## src/rtl/dbg_pkg.sv

```systemverilog
// -----------------------------------------------------------------------------
// dbg_pkg -- shared definitions for the debug responder.
//   * Debug command codes carried on dbg_bus.cmd (8 bit).
//   * Response words returned on dbg_bus.data_dut_dbg.
//   * FSM state encoding used by dbg_responder.
// No ports (package).
// -----------------------------------------------------------------------------
package dbg_pkg;

    localparam logic [7:0] DBG_CMD_NONE   = 8'h00;
    localparam logic [7:0] DBG_CMD_HALT   = 8'h01;
    localparam logic [7:0] DBG_CMD_RESUME = 8'h02;
    localparam logic [7:0] DBG_CMD_RD_REG = 8'h03;
    localparam logic [7:0] DBG_CMD_WR_REG = 8'h04;

    localparam logic [31:0] DBG_RSP_OK         = 32'h0000_0000;
    localparam logic [31:0] DBG_RSP_TIMEOUT    = 32'h0000_0001;
    localparam logic [31:0] DBG_RSP_NOT_HALTED = 32'hFFFF_FFFF;

    typedef enum logic [2:0] {
        ST_IDLE,
        ST_HALT,
        ST_RESUME,
        ST_RF_READ,
        ST_RF_WRITE,
        ST_DONE,
        ST_WAIT_IDLE
    } dbg_state_t;

endpackage

```

## src/rtl/dbg_intf.sv

```systemverilog
// -----------------------------------------------------------------------------
// dbg_intf -- link between the debug module and the core-side responder.
//   cmd          [7:0]  command, 0 = none          (debug module -> core)
//   addr         [31:0] register index, [4:0] used (debug module -> core)
//   data_dbg_dut [31:0] register write data        (debug module -> core)
//   data_dut_dbg [31:0] response data              (core -> debug module)
//   dut_done            one-cycle completion pulse (core -> debug module)
// Modports: dut (responder side), dbg (debug module side).
// -----------------------------------------------------------------------------
interface dbg_intf;
    logic [7:0]  cmd;
    logic [31:0] addr;
    logic [31:0] data_dbg_dut;
    logic [31:0] data_dut_dbg;
    logic        dut_done;

    modport dut (
        input  cmd,
        input  addr,
        input  data_dbg_dut,
        output data_dut_dbg,
        output dut_done
    );

    modport dbg (
        output cmd,
        output addr,
        output data_dbg_dut,
        input  data_dut_dbg,
        input  dut_done
    );
endinterface

```

## src/rtl/dbg_responder.sv

```systemverilog
// -----------------------------------------------------------------------------
// dbg_responder -- executes debug commands against the core: halt / resume
// the pipeline and read / write the register file while halted.
//
// Ports:
//   clk          in   clock, rising edge
//   rstn_i       in   asynchronous active-low reset
//   dbg_bus      dbg_intf.dut  command / response link
//   halt_req_o   out  level stall request to the core pipeline
//   halted_i     in   core drained and stalled
//   rf_raddr_o   out  [4:0]  register-file read address (0 when idle)
//   rf_rdata_i   in   [31:0] register-file read data (combinational)
//   rf_we_o      out  register-file write enable (one-cycle pulse)
//   rf_waddr_o   out  [4:0]  register-file write address
//   rf_wdata_o   out  [31:0] register-file write data
//
// Parameter HALT_TIMEOUT: halt-acknowledge wait limit in cycles.
// Build option: define DBG_HALT_TIMEOUT_EN to bound the HALT wait; a timeout
// completes the command with DBG_RSP_TIMEOUT while keeping halt_req_o high.
// Without it, HALT waits indefinitely and no counter is built.
// -----------------------------------------------------------------------------
module dbg_responder
    import dbg_pkg::*;
#(
    parameter int HALT_TIMEOUT = 255
) (
    input  logic        clk,
    input  logic        rstn_i,
    dbg_intf.dut        dbg_bus,
    output logic        halt_req_o,
    input  logic        halted_i,
    output logic [4:0]  rf_raddr_o,
    input  logic [31:0] rf_rdata_i,
    output logic        rf_we_o,
    output logic [4:0]  rf_waddr_o,
    output logic [31:0] rf_wdata_o
);

    if (HALT_TIMEOUT < 1) begin : g_bad_timeout
        $error("dbg_responder: HALT_TIMEOUT must be at least 1");
    end

`ifdef DBG_HALT_TIMEOUT_EN
    localparam int CNT_W = $clog2(HALT_TIMEOUT + 1);
    logic [CNT_W-1:0] cnt;
`endif

    dbg_state_t  state;
    logic        done_q;
    logic [31:0] data_q;
    logic        rf_ok;      // core was halted when the register command was accepted
    logic [4:0]  idx;
    logic        unused_addr_bits;

    assign idx              = dbg_bus.addr[4:0];
    assign unused_addr_bits = &{1'b0, dbg_bus.addr[31:5]};

    assign dbg_bus.dut_done     = done_q;
    assign dbg_bus.data_dut_dbg = data_q;

    always_ff @(posedge clk or negedge rstn_i) begin
        if (!rstn_i) begin
            state      <= ST_IDLE;
            done_q     <= 1'b0;
            data_q     <= DBG_RSP_OK;
            halt_req_o <= 1'b0;
            rf_ok      <= 1'b0;
            rf_raddr_o <= 5'd0;
            rf_we_o    <= 1'b0;
            rf_waddr_o <= 5'd0;
            rf_wdata_o <= 32'd0;
`ifdef DBG_HALT_TIMEOUT_EN
            cnt        <= '0;
`endif
        end else begin
            // Pulsed outputs default low; only the entering transition raises them.
            done_q     <= 1'b0;
            rf_we_o    <= 1'b0;
            rf_raddr_o <= 5'd0;

            case (state)
                ST_IDLE: begin
                    case (dbg_bus.cmd)
                        DBG_CMD_NONE: begin
                            state <= ST_IDLE;
                        end
                        DBG_CMD_HALT: begin
                            halt_req_o <= 1'b1;
`ifdef DBG_HALT_TIMEOUT_EN
                            cnt        <= '0;
`endif
                            state      <= ST_HALT;
                        end
                        DBG_CMD_RESUME: begin
                            halt_req_o <= 1'b0;
                            state      <= ST_RESUME;
                        end
                        DBG_CMD_RD_REG: begin
                            // Address is only presented when the core is halted.
                            rf_ok      <= halted_i;
                            rf_raddr_o <= halted_i ? idx : 5'd0;
                            state      <= ST_RF_READ;
                        end
                        DBG_CMD_WR_REG: begin
                            // x0 is hard-wired: never issue a write to index 0.
                            rf_ok      <= halted_i;
                            rf_we_o    <= halted_i && (idx != 5'd0);
                            rf_waddr_o <= idx;
                            rf_wdata_o <= dbg_bus.data_dbg_dut;
                            state      <= ST_RF_WRITE;
                        end
                        default: begin
                            data_q <= DBG_RSP_OK;
                            done_q <= 1'b1;
                            state  <= ST_DONE;
                        end
                    endcase
                end

                ST_HALT: begin
                    if (halted_i) begin
                        data_q <= DBG_RSP_OK;
                        done_q <= 1'b1;
                        state  <= ST_DONE;
                    end
`ifdef DBG_HALT_TIMEOUT_EN
                    else if (cnt == CNT_W'(HALT_TIMEOUT)) begin
                        // Give up waiting but leave the stall request asserted.
                        data_q <= DBG_RSP_TIMEOUT;
                        done_q <= 1'b1;
                        state  <= ST_DONE;
                    end else begin
                        cnt <= cnt + 1'b1;
                    end
`endif
                end

                ST_RESUME: begin
                    if (!halted_i) begin
                        data_q <= DBG_RSP_OK;
                        done_q <= 1'b1;
                        state  <= ST_DONE;
                    end
                end

                ST_RF_READ: begin
                    // rf_raddr_o still holds the index this cycle.
                    if (!rf_ok)
                        data_q <= DBG_RSP_NOT_HALTED;
                    else if (rf_raddr_o == 5'd0)
                        data_q <= 32'd0;
                    else
                        data_q <= rf_rdata_i;
                    done_q <= 1'b1;
                    state  <= ST_DONE;
                end

                ST_RF_WRITE: begin
                    data_q <= rf_ok ? DBG_RSP_OK : DBG_RSP_NOT_HALTED;
                    done_q <= 1'b1;
                    state  <= ST_DONE;
                end

                ST_DONE: begin
                    // A command still present here has already executed once.
                    state <= (dbg_bus.cmd == DBG_CMD_NONE) ? ST_IDLE : ST_WAIT_IDLE;
                end

                ST_WAIT_IDLE: begin
                    if (dbg_bus.cmd == DBG_CMD_NONE)
                        state <= ST_IDLE;
                end

                default: state <= ST_IDLE;
            endcase
        end
    end

endmodule

```

## src/flat_wrapper.sv

```systemverilog
// flat-port wrapper written by rule: the top's interface ports become plain ports
module dbg_responder_flat import dbg_pkg::*;
#(
    parameter int HALT_TIMEOUT = 255
)
  (clk, rstn_i, halt_req_o, halted_i, rf_raddr_o, rf_rdata_i, rf_we_o, rf_waddr_o, rf_wdata_o, dbg_bus_cmd, dbg_bus_addr, dbg_bus_data_dbg_dut, dbg_bus_data_dut_dbg, dbg_bus_dut_done);
  dbg_intf dbg_bus_i ();
  input  logic clk;
  input  logic rstn_i;
  output logic halt_req_o;
  input  logic halted_i;
  output logic [4:0] rf_raddr_o;
  input  logic [31:0] rf_rdata_i;
  output logic rf_we_o;
  output logic [4:0] rf_waddr_o;
  output logic [31:0] rf_wdata_o;
  input wire logic [$bits(dbg_bus_i.cmd)-1:0] dbg_bus_cmd;
  input wire logic [$bits(dbg_bus_i.addr)-1:0] dbg_bus_addr;
  input wire logic [$bits(dbg_bus_i.data_dbg_dut)-1:0] dbg_bus_data_dbg_dut;
  output wire logic [$bits(dbg_bus_i.data_dut_dbg)-1:0] dbg_bus_data_dut_dbg;
  output wire logic [$bits(dbg_bus_i.dut_done)-1:0] dbg_bus_dut_done;
  assign dbg_bus_i.cmd = dbg_bus_cmd;
  assign dbg_bus_i.addr = dbg_bus_addr;
  assign dbg_bus_i.data_dbg_dut = dbg_bus_data_dbg_dut;
  assign dbg_bus_data_dut_dbg = dbg_bus_i.data_dut_dbg;
  assign dbg_bus_dut_done = dbg_bus_i.dut_done;
  dbg_responder #(.HALT_TIMEOUT(HALT_TIMEOUT)) u_core (.clk(clk), .rstn_i(rstn_i), .dbg_bus(dbg_bus_i), .halt_req_o(halt_req_o), .halted_i(halted_i), .rf_raddr_o(rf_raddr_o), .rf_rdata_i(rf_rdata_i), .rf_we_o(rf_we_o), .rf_waddr_o(rf_waddr_o), .rf_wdata_o(rf_wdata_o));
endmodule
```

## config.mk

```make
export PLATFORM = asap7
export DESIGN_NAME = dbg_responder_flat
export DESIGN_NICKNAME = d
export VERILOG_FILES = /design/src/rtl/dbg_pkg.sv /design/src/rtl/dbg_intf.sv /design/src/rtl/dbg_responder.sv /design/src/flat_wrapper.sv
export SDC_FILE = /design/constraint.sdc
export NUM_CORES = 1
export LEC_CHECK = 0
export BUFFER_PORTS_ARGS = -buffer_cell BUFx2_ASAP7_75t_R
export CAP_MARGIN = 20
export CORE_MARGIN = 2
export CORE_UTILIZATION = 45
export CORNER = BC
export CTS_CLUSTER_SIZE = 12
export DETAILED_ROUTE_END_ITERATION = 10
export PLACE_DENSITY = 0.76
export SLEW_MARGIN = 30
export SYNTH_ARGS = -nofsm -noshare
export SYNTH_HDL_FRONTEND = slang
export SYNTH_SLANG_ARGS = --single-unit
```

## constraint.sdc

```tcl
# times in ps, capacitances in fF
create_clock -name clk -period 235 [get_ports clk]
set_input_delay 11.75 -clock clk [delete_from_list [all_inputs] [get_ports clk]]
set_output_delay 11.75 -clock clk [all_outputs]
set_load 1 [all_outputs]
```

==> results of run 1 <==
[metrics by stage]
stage | utilization [%] | hold slack [ps] | setup slack (ps) | power (mW) | cell area (um^2)
2_1_floorplan | - | -5.15 | 48.2 | 0.590 | 58.7
3_3_place_gp | 60.1 | 26.4 | 40.3 | 0.661 | 71.5
3_5_place_dp | 60.1 | 26.6 | 38.6 | 0.667 | 71.5
4_1_cts | 70.2 | -11.1 | 23.9 | 1.07 | 83.6
5_1_grt | 71.5 | 0.306 | 13.4 | 1.11 | 85.0
6_report | 71.5 | 1.53 | 17.8 | 1.07 | 85.0
[state kept, by name (all words and copies together) (netlist names)]
register	count
u_core.halt_req_o	1
u_core.state	3
u_core.rf_waddr_o	5
u_core.dbg_bus.data_dut_dbg	32
u_core.rf_we_o	1
u_core.rf_ok	1
u_core.rf_raddr_o	5
u_core.rf_wdata_o	32
u_core.dbg_bus.dut_done	1
[placed cells by master (no fill, tap or decap), types with 4 or more instances in the layout]
cell	instances
BUFx2	316
INVx1	87
DFFASRHQNx1	81
TIEHIx1	81
AO21x1	72
AND2x2	46
AO22x1	32
BUFx4	9
BUFx3	6
OA21x2	5
OA211x2	5
OR5x1	4
[synthesized netlist by cell type (all sizes together), types with 3 or more instances]
| master | n |
|---|---|
| INV | 87 |
| DFFASRHQN | 81 |
| AO21 | 72 |
| AND2 | 46 |
| AO22 | 32 |
| BUF | 24 |
| OA211 | 5 |
| OA21 | 5 |
| OR5 | 4 |
| AOI21 | 3 |
| NAND2 | 3 |
| OR3 | 3 |
[area by class of cell]
type                       count  area (um^2)  area share (%)
timing repair buffer         325         24.0            28.2
multi-input combinational    189         18.8            22.1
sequential                    81         30.7            36.1
tie                           81         3.54            4.17
tap                           80         2.33            2.74
inverter                      87         3.81            4.48
clock buffer                  13         1.74            2.04
clock inverter                 1       0.0875           0.103
[tightest hold or removal path, stage by stage]
cell	delay, ps
BUFx2	16
AND3x1	17
OAI21x1	10
AOI21x1	7
[worst paths after layout]
check,end,from,slack (ps)
setup reg to reg,u_core.rf_wdata_o[16],u_core.state[2],18
hold / removal,u_core.rf_ok,dbg_bus_cmd[0],2
setup / recovery,u_core.rf_wdata_o[16],u_core.state[2],18
min in group asynchronous,u_core.rf_wdata_o[5],rstn_i,5
max in group asynchronous,u_core.state[1],rstn_i,190
hold reg to reg,u_core.dbg_bus.data_dut_dbg[12],u_core.dbg_bus.data_dut_dbg[12],49
[power groups by stage]
stage | clock network [mW] | logic (mW) | registers [mW]
3_5_place_dp | 0 | 0.284 | 0.382
5_1_grt | 0.375 | 0.359 | 0.374
2_1_floorplan | 0 | 0.224 | 0.365
3_3_place_gp | 0 | 0.279 | 0.381
6_report | 0.359 | 0.343 | 0.373
4_1_cts | 0.361 | 0.332 | 0.373
[what timing repair did]
item | 4_1_cts | 5_1_grt
resized for setup | 0 | 0
hold buffers | 140 | 20
endpoints found under the hold margin | 107 | 19
[cells by family (layout without fill, tap and decap cells)]
| logic type | Yosys count | in the layout | share of synthesized area (%) |
|---|---|---|---|
| other | 1 | 81 | 0.0793 |
| AND/OR/NAND/NOR | 67 | 67 | 11.3 |
| AO/OA/AOI/OAI | 122 | 122 | 22.8 |
| buffers and inverters | 111 | 426 | 10.2 |
| flip-flops | 81 | 81 | 55.7 |
[routing by layer]
metal,part of all wire (%),vias to the layer above,GRT usage [%]
M1,-,1936,-
M2,33,2654,16.5
M3,47,419,16.9
M4,12,111,3.46
M5,8.1,0,4.44
M6,0,0,0
M7,0,-,0
==> run_results.csv, run 1 <==
group,metric,value,unit
run_status,outcome,"completed",
routing,vias_per_cell,5.97,
routing,routed_wl,1.63,mm
grt,grt_max_degree,39,
pwr,vdd_drop_max,7070,uV
yosys,synth_cells,382,
place,dpl.cell_count,683,
sta,max_freq,4600,MHz
pwr,power_density,12600,mW/mm^2
yosys,synth_area,55.2,um^2
sta,finalCritPeriodShare,92.4,%
critical_path,max_stage_delay,66,ps
routing,drt_iter0_drc,112,
place,hpwl,1.08,mm
critical_path,criticalPathCategory,"register to register",
critical_path,worst-path-buf-inv,2,
floorplanning,die_w,15.1,um
critical_path,worstPathRequired,269,ps
floorplanning,fp-row-count,40,
critical_path,end_kind,"register",
sta,finalSetupTns,0,ps
yosys,yosysWarnings,1,
routing,drc_errors,0,
sta,setup_viol,0,
sta,final_hold_viol_count,0,
yosys,syn_avg_cell_area,0.144,um^2
pwr,power_frac_seq,34.7,%
yosys,yosysSeqAreaShare,55.7,%
critical_path,slowest_stage,"DFFASRHQNx1",
sta,maxSlewHeadroom,68.5,%
sta,rsz0062_at_grt,"no",
yosys,synth_top_area_cell,"DFFASRHQNx1",
cts,worstSkewPairLatency,47,ps
sta,slew_violations,0,
min_path,min_path_type,"input port to register",
routing,ant_nets,0,
yosys,synth_area_leaders,"DFFASRHQNx1 56%, AO21x1 11%, AO22x1 7.6%",
floorplanning,die_area,227,um^2
place,gp_congestion,0.549,
cts,clk_pin_slew,18,ps
cts,h-tree-depth,3,
layout,fill_cells,543,
routing,num_vias,5120,
grt,grt.overflow.total,0,
routing,wl_m2,533,um
grt,grt_pass1_vias,4903,
floorplanning,io_pins,184,
routing,wl_m3,771,um
routing,m4_length,189,um
sta,worst_pin_slew,101,ps
layout,n_antenna_cell,0,
pwr,cell_internal_pwr,0.707,mW
critical_path,critPathLaunchType,"register",
floorplanning,core_region_area,119,um^2
pwr,combPwrFrac,31.9,%
critical_path,r2r_cells,6,
cts,cts_setup_buffers,0,
pwr,leakage,45.2,nW
cts,cts_buffers,9,
job,maxCapViolations,0,
critical_path,crit_path_max_fanout,38,
cts,cts_buffer_depth,2,
sta,skew,3.06,ps
critical_path,path_delay_family,"simple AND/OR/NAND/NOR gates",
grt,track_usage,8.40,%
critical_path,worstSetupPathDepth,6,
sta,fin_crit,217,ps
cts,cts_tree,"done",
cts,root_buffer,"BUFx4",
floorplanning,die_h,15.1,um
cts,clock_sinks,81,
routing,drt-pass1-iter-count,4,
pwr,swShare,34.2,%
yosys,synth_top_cell_area_share,55.7,%
critical_path,crit_chain,"NAND3x1, OR5x1, BUFx6f, AND2x2, AO21x1, BUFx2",
routing,routedWlPerCell,1.90,um
layout,area_delta_synth_final,54.1,%
pwr,pwr-share-clk,33.4,%
critical_path,arrival,251,ps
layout,nNetsFinal,881,
yosys,synth_seq_cells,81,
pwr,p_sw,0.368,mW
place,io_buffers,156,
grt,grt_pass1_wl,2.47,mm
layout,final_cells,857,
yosys,synth_top_flop_cell,"DFFASRHQNx1",
yosys,yosys.cell_types.count,25,
floorplanning,start_util,46.4,%
min_path,hold_depth,4,
layout,drive_gt1_share,50.8,%
yosys,async_flop_share,100,%
Power figures use the tool's default switching activity.
==> run 2, diff against run 1 <==
--- a/config.mk
+++ b/config.mk
@@ -13,6 +13,7 @@
 export CTS_CLUSTER_SIZE = 12
 export DETAILED_ROUTE_END_ITERATION = 10
 export PLACE_DENSITY = 0.76
+export RECOVER_POWER = 25
 export SLEW_MARGIN = 30
 export SYNTH_ARGS = -nofsm -noshare
 export SYNTH_HDL_FRONTEND = slang
==> run_results.csv, run 2 (synthesis gave the netlist of run 1 again) <==
group,metric,value,unit
place,io_buffers,156,
routing,wl_m2,531,um
grt,grt_max_degree,39,
cts,worstSkewPairLatency,47,ps
routing,num_vias,5120,
critical_path,slowest_stage,"DFFASRHQNx1",
sta,skew,3.05,ps
routing,vias_per_cell,5.97,
floorplanning,start_util,46.4,%
cts,root_buffer,"BUFx4",
critical_path,arrival,251,ps
place,gp_congestion,0.549,
sta,maxSlewHeadroom,65.2,%
sta,slew_violations,0,
critical_path,worstPathRequired,269,ps
critical_path,worst-path-buf-inv,2,
sta,whs,1.55,ps
cts,cts_buffers,9,
place,hpwl,1.08,mm
sta,fin_crit,217,ps
cts,h-tree-depth,3,
routing,routedWlPerCell,1.90,um
layout,area_delta_synth_final,53.9,%
layout,n_antenna_cell,0,
layout,final_cell_mix,"318 x BUFx2, 87 x INVx1, 81 x DFFASRHQNx1, 81 x TIEHIx1, 72 x AO21x1",
sta,worst_pin_slew,111,ps
grt,track_usage,8.40,%
pwr,vdd_drop_max,7070,uV
sta,rsz0062_at_grt,"no",
routing,drc_errors,0,
floorplanning,core_region_area,119,um^2
pwr,leakage,45.1,nW
critical_path,cp-endpoint,"u_core.rf_wdata_o[16]",
routing,wl_m3,774,um
critical_path,timing.rr.end,"u_core.rf_wdata_o[16]",
critical_path,crit_chain,"NAND3x1, OR5x1, BUFx6f, AND2x2, AO21x1, BUFx2",
critical_path,criticalPathCategory,"register to register",
layout,drive_gt1_share,50.8,%
cts,clock_sinks,81,
grt,grt_pass1_wl,2.47,mm
critical_path,crit_path_max_fanout,38,
critical_path,worstReg2RegStart,"u_core.state[2]",
floorplanning,die_h,15.1,um
grt,grt.overflow.total,0,
critical_path,worstSetupPathDepth,6,
routing,ant_nets,0,
sta,finalCritPeriodShare,92.4,%
floorplanning,io_pins,184,
cts,cts_tree,"done",
critical_path,path_delay_family,"simple AND/OR/NAND/NOR gates",
grt,grt_pass1_vias,4903,
critical_path,reg2reg_slack,18,ps
critical_path,r2r_cells,6,
critical_path,max_stage_delay,66,ps
floorplanning,die_area,227,um^2
sta,finalSetupTns,0,ps
routing,m4_length,189,um
pwr,power_density,12600,mW/mm^2
layout,final_common_cell,"BUFx2",
sta,final_hold_viol_count,0,
sta,setup_viol,0,
floorplanning,die_w,15.1,um
min_path,min_path_type,"input port to register",
layout,nNetsFinal,881,
floorplanning,fp-row-count,40,
routing,routed_wl,1.63,mm
sta,max_freq,4600,MHz
run_status,outcome,"completed",
routing,drt_iter0_drc,112,
cts,cts_buffer_depth,2,
routing,drt-pass1-iter-count,4,
routing,top_layer,"M5",
critical_path,critical_path.startpoint,"u_core.state[2]",
layout,final_util,71.4,%
critical_path,critPathLaunchType,"register",
critical_path,end_kind,"register",
cts,clk_pin_slew,18,ps
job,maxCapViolations,0,
-- run 2: per-stage QoR --
step / setup WS [ps] / std cells / cell area (um^2) / power [mW]
after detailed placement: 38.6 / 683 / 71.5 / 0.667
after floorplan: 48.2 / 462 / 58.7 / 0.590
after global placement: 40.3 / 683 / 71.5 / 0.661
after CTS: 23.9 / 837 / 83.6 / 1.07
after global routing: 13.4 / 857 / 84.9 / 1.11
final: 17.8 / 857 / 84.9 / 1.07
-- run 2: how the worst min path moves through the flow --
stage	startpoint	endpoint	slack [ps]	depth (start not counted)
2_1_floorplan	rstn_i	u_core.dbg_bus.data_dut_dbg[0]	-5	0
3_3_place_gp	dbg_bus_data_dbg_dut[31]	u_core.rf_wdata_o[31]	26	2
3_5_place_dp	dbg_bus_data_dbg_dut[10]	u_core.rf_wdata_o[10]	27	2
4_1_cts	rf_rdata_i[6]	u_core.dbg_bus.data_dut_dbg[6]	-11	3
5_1_grt	rf_rdata_i[31]	u_core.dbg_bus.data_dut_dbg[31]	0.3	4
6_report	dbg_bus_cmd[0]	u_core.rf_ok	2	4
-- run 2: worst min-delay path: cells and delay by family --
kind                   cells  cell delay, ps
AO/OA/AOI/OAI              2              16
AND/OR/NAND/NOR            1              17
buffers and inverters      1              16
-- run 2: routing by layer --
metal	track usage, %	vias up
M7	0	-
M3	16.9	423
M1	-	1936
M4	3.46	111
M6	0	0
M2	16.5	2650
M5	4.44	0
-- run 2: power breakdown --
group          leakage, nW  switching [mW]  internal, mW
registers             8.22          0.0283         0.345
logic                 35.4           0.170         0.172
clock network         1.51           0.170         0.189
-- run 2: final cells by class --
type	instances	area (um^2)
Fill cell	544	34.0
Sequential cell	81	30.7
Timing Repair Buffer	325	23.9
Multi-Input combinational cell	189	18.8
Inverter	87	3.81
Tie cell	81	3.54
Tap cell	80	2.33
Clock buffer	13	1.74
Clock inverter	1	0.0875
-- run 2: repair_timing --
item                      CTS  global route
hold buffers              140            20
resized for setup           0             0
setup buffers               0             0
hold endpoints to repair  107            19
==> run 3, diff against run 2 <==
--- a/config.mk
+++ b/config.mk
@@ -7,7 +7,7 @@
 export LEC_CHECK = 0
 export BUFFER_PORTS_ARGS = -buffer_cell BUFx2_ASAP7_75t_R
 export CAP_MARGIN = 20
-export CORE_MARGIN = 2
+export CORE_MARGIN = 1.2
 export CORE_UTILIZATION = 45
 export CORNER = BC
 export CTS_CLUSTER_SIZE = 12
==> run_results.csv, run 3 (synthesis gave the netlist of run 1 again) <==
group,metric,value,unit
floorplanning,die_area,181,um^2
routing,drt_iter0_drc,148,
layout,n_antenna_cell,0,
critical_path,worstPathRequired,279,ps
critical_path,crit_path_max_fanout,38,
routing,routedWlPerCell,1.72,um
layout,drive_gt1_share,50.5,%
min_path,min_path_type,"input port to register",
cts,clk_pin_slew,17,ps
cts,cts_resized,0,
routing,vias_per_cell,5.98,
pwr,total_power,1.07,mW
sta,maxSlewHeadroom,64.3,%
floorplanning,fp-row-count,40,
layout,fill_cells,535,
grt,grt.overflow.total,0,
grt,grt_pass1_wl,2.24,mm
place,io_buffers,156,
place,dpl.cell_count,683,
critical_path,cp-endpoint,"u_core.rf_wdata_o[8]",
cts,cts_tree,"done",
critical_path,end_kind,"register",
cts,h-tree-depth,3,
sta,finalSetupTns,0,ps
cts,clock_sinks,81,
grt,grt_max_degree,39,
floorplanning,die_w,13.5,um
job,maxCapViolations,0,
floorplanning,die_h,13.5,um
layout,final_cell_mix,"314 x BUFx2, 87 x INVx1, 81 x DFFASRHQNx1, 81 x TIEHIx1, 72 x AO21x1",
critical_path,worstReg2RegStart,"u_core.state[0]",
floorplanning,core_region_area,119,um^2
grt,track_usage,9.52,%
layout,final_cells,852,
cts,ctsHoldBuffers,140,
run_status,outcome,"completed",
pwr,vdd_drop_max,5370,uV
critical_path,r2r_cells,6,
sta,setup_viol,0,
critical_path,arrival,267,ps
sta,worst_pin_slew,114,ps
cts,cts_setup_buffers,0,
pwr,leakage,44.6,nW
cts,worstSkewPairLatency,46,ps
layout,nNetsFinal,875,
critical_path,criticalPathCategory,"register to register",
sta,max_freq,4490,MHz
critical_path,critPathLaunchType,"register",
routing,num_vias,5098,
layout,area_delta_synth_final,53.1,%
cts,root_buffer,"BUFx4",
sta,fin_crit,223,ps
floorplanning,start_util,46.4,%
sta,whs,1.68,ps
place,hpwl,955,um
layout,final_common_cell,"BUFx2",
sta,skew,3.06,ps
grt,grt_pass1_vias,4833,
critical_path,critical_path.startpoint,"u_core.state[0]",
sta,finalCritPeriodShare,94.9,%
routing,drc_errors,0,
sta,setup_slack,12.1,ps
cts,cts_buffer_depth,2,
sta,final_hold_viol_count,0,
pwr,power_density,12700,mW/mm^2
place,gp_congestion,0.537,
routing,ant_nets,0,
routing,routed_wl,1.46,mm
place,place_ws,35.9,ps
sta,rsz0062_at_grt,"no",
cts,cts_buffers,9,
critical_path,timing.rr.end,"u_core.rf_wdata_o[8]",
critical_path,reg2reg_slack,12,ps
routing,drt-pass1-iter-count,3,
sta,slew_violations,0,
floorplanning,io_pins,184,
run 3: cell count changes in the layout (fill, tap and decap cells not counted):
cell / previous run / this run
BUFx12: 2 / 3
BUFx2: 318 / 314
BUFx3: 5 / 6
BUFx6f: 2 / 1
BUFx8: 2 / 0
INVx3: 0 / 1
INVx4: 1 / 0
run 3: worst min-delay path by stage:
stage | slack [ps] | to | depth (start not counted) | startpoint
finish | 2 | u_core.rf_wdata_o[18] | 4 | dbg_bus_data_dbg_dut[18]
global route | 0.4 | u_core.rf_wdata_o[18] | 4 | dbg_bus_data_dbg_dut[18]
CTS | -11 | u_core.dbg_bus.data_dut_dbg[1] | 3 | rf_rdata_i[1]
detailed placement | 27 | u_core.rf_wdata_o[14] | 2 | dbg_bus_data_dbg_dut[14]
floorplan | -5 | u_core.dbg_bus.data_dut_dbg[0] | 0 | rstn_i
global placement | 26 | u_core.rf_wdata_o[26] | 2 | dbg_bus_data_dbg_dut[26]
run 3: cell type report:
class	instances	area (um^2)	area share, %
multi-input combinational	189	18.8	22.3
tie	81	3.54	4.20
sequential	81	30.7	36.4
timing repair buffer	319	23.4	27.7
clock buffer	14	1.76	2.09
tap	80	2.33	2.76
inverter	87	3.81	4.51
clock inverter	1	0.0729	0.0863
run 3: per-layer routing:
layer | share of wire [%] | vias to the layer above | GRT usage (%) | wire [um]
M1 | - | 1925 | - | -
M3 | 50 | 402 | 19.9 | 738
M4 | 11 | 99 | 3.24 | 162
M6 | 0 | 0 | 0 | 0
M2 | 31 | 2672 | 19.5 | 461
M5 | 6.9 | 0 | 4.10 | 101
M7 | 0 | - | 0 | 0
run 3: through the flow:
stage / util (%) / area (um^2)
2_1_floorplan: - / 58.7
3_3_place_gp: 60.1 / 71.5
3_5_place_dp: 60.1 / 71.5
4_1_cts: 70.2 / 83.5
5_1_grt: 71.0 / 84.4
6_report: 71.0 / 84.4
run 3: critical path: stages, from the launching register on:
cell,delay [ps]
DFFASRHQNx1,61
NAND3x1,19
OR5x1,37
BUFx3,31
AND2x2,28
AO21x1,16
BUFx2,14
run 3: power by group:
group / switching [mW] / internal [mW] / total [mW]
sequential: 0.0233 / 0.345 / 0.368
combinational: 0.173 / 0.172 / 0.345
clock: 0.168 / 0.190 / 0.358
total: 0.364 / 0.707 / 1.07
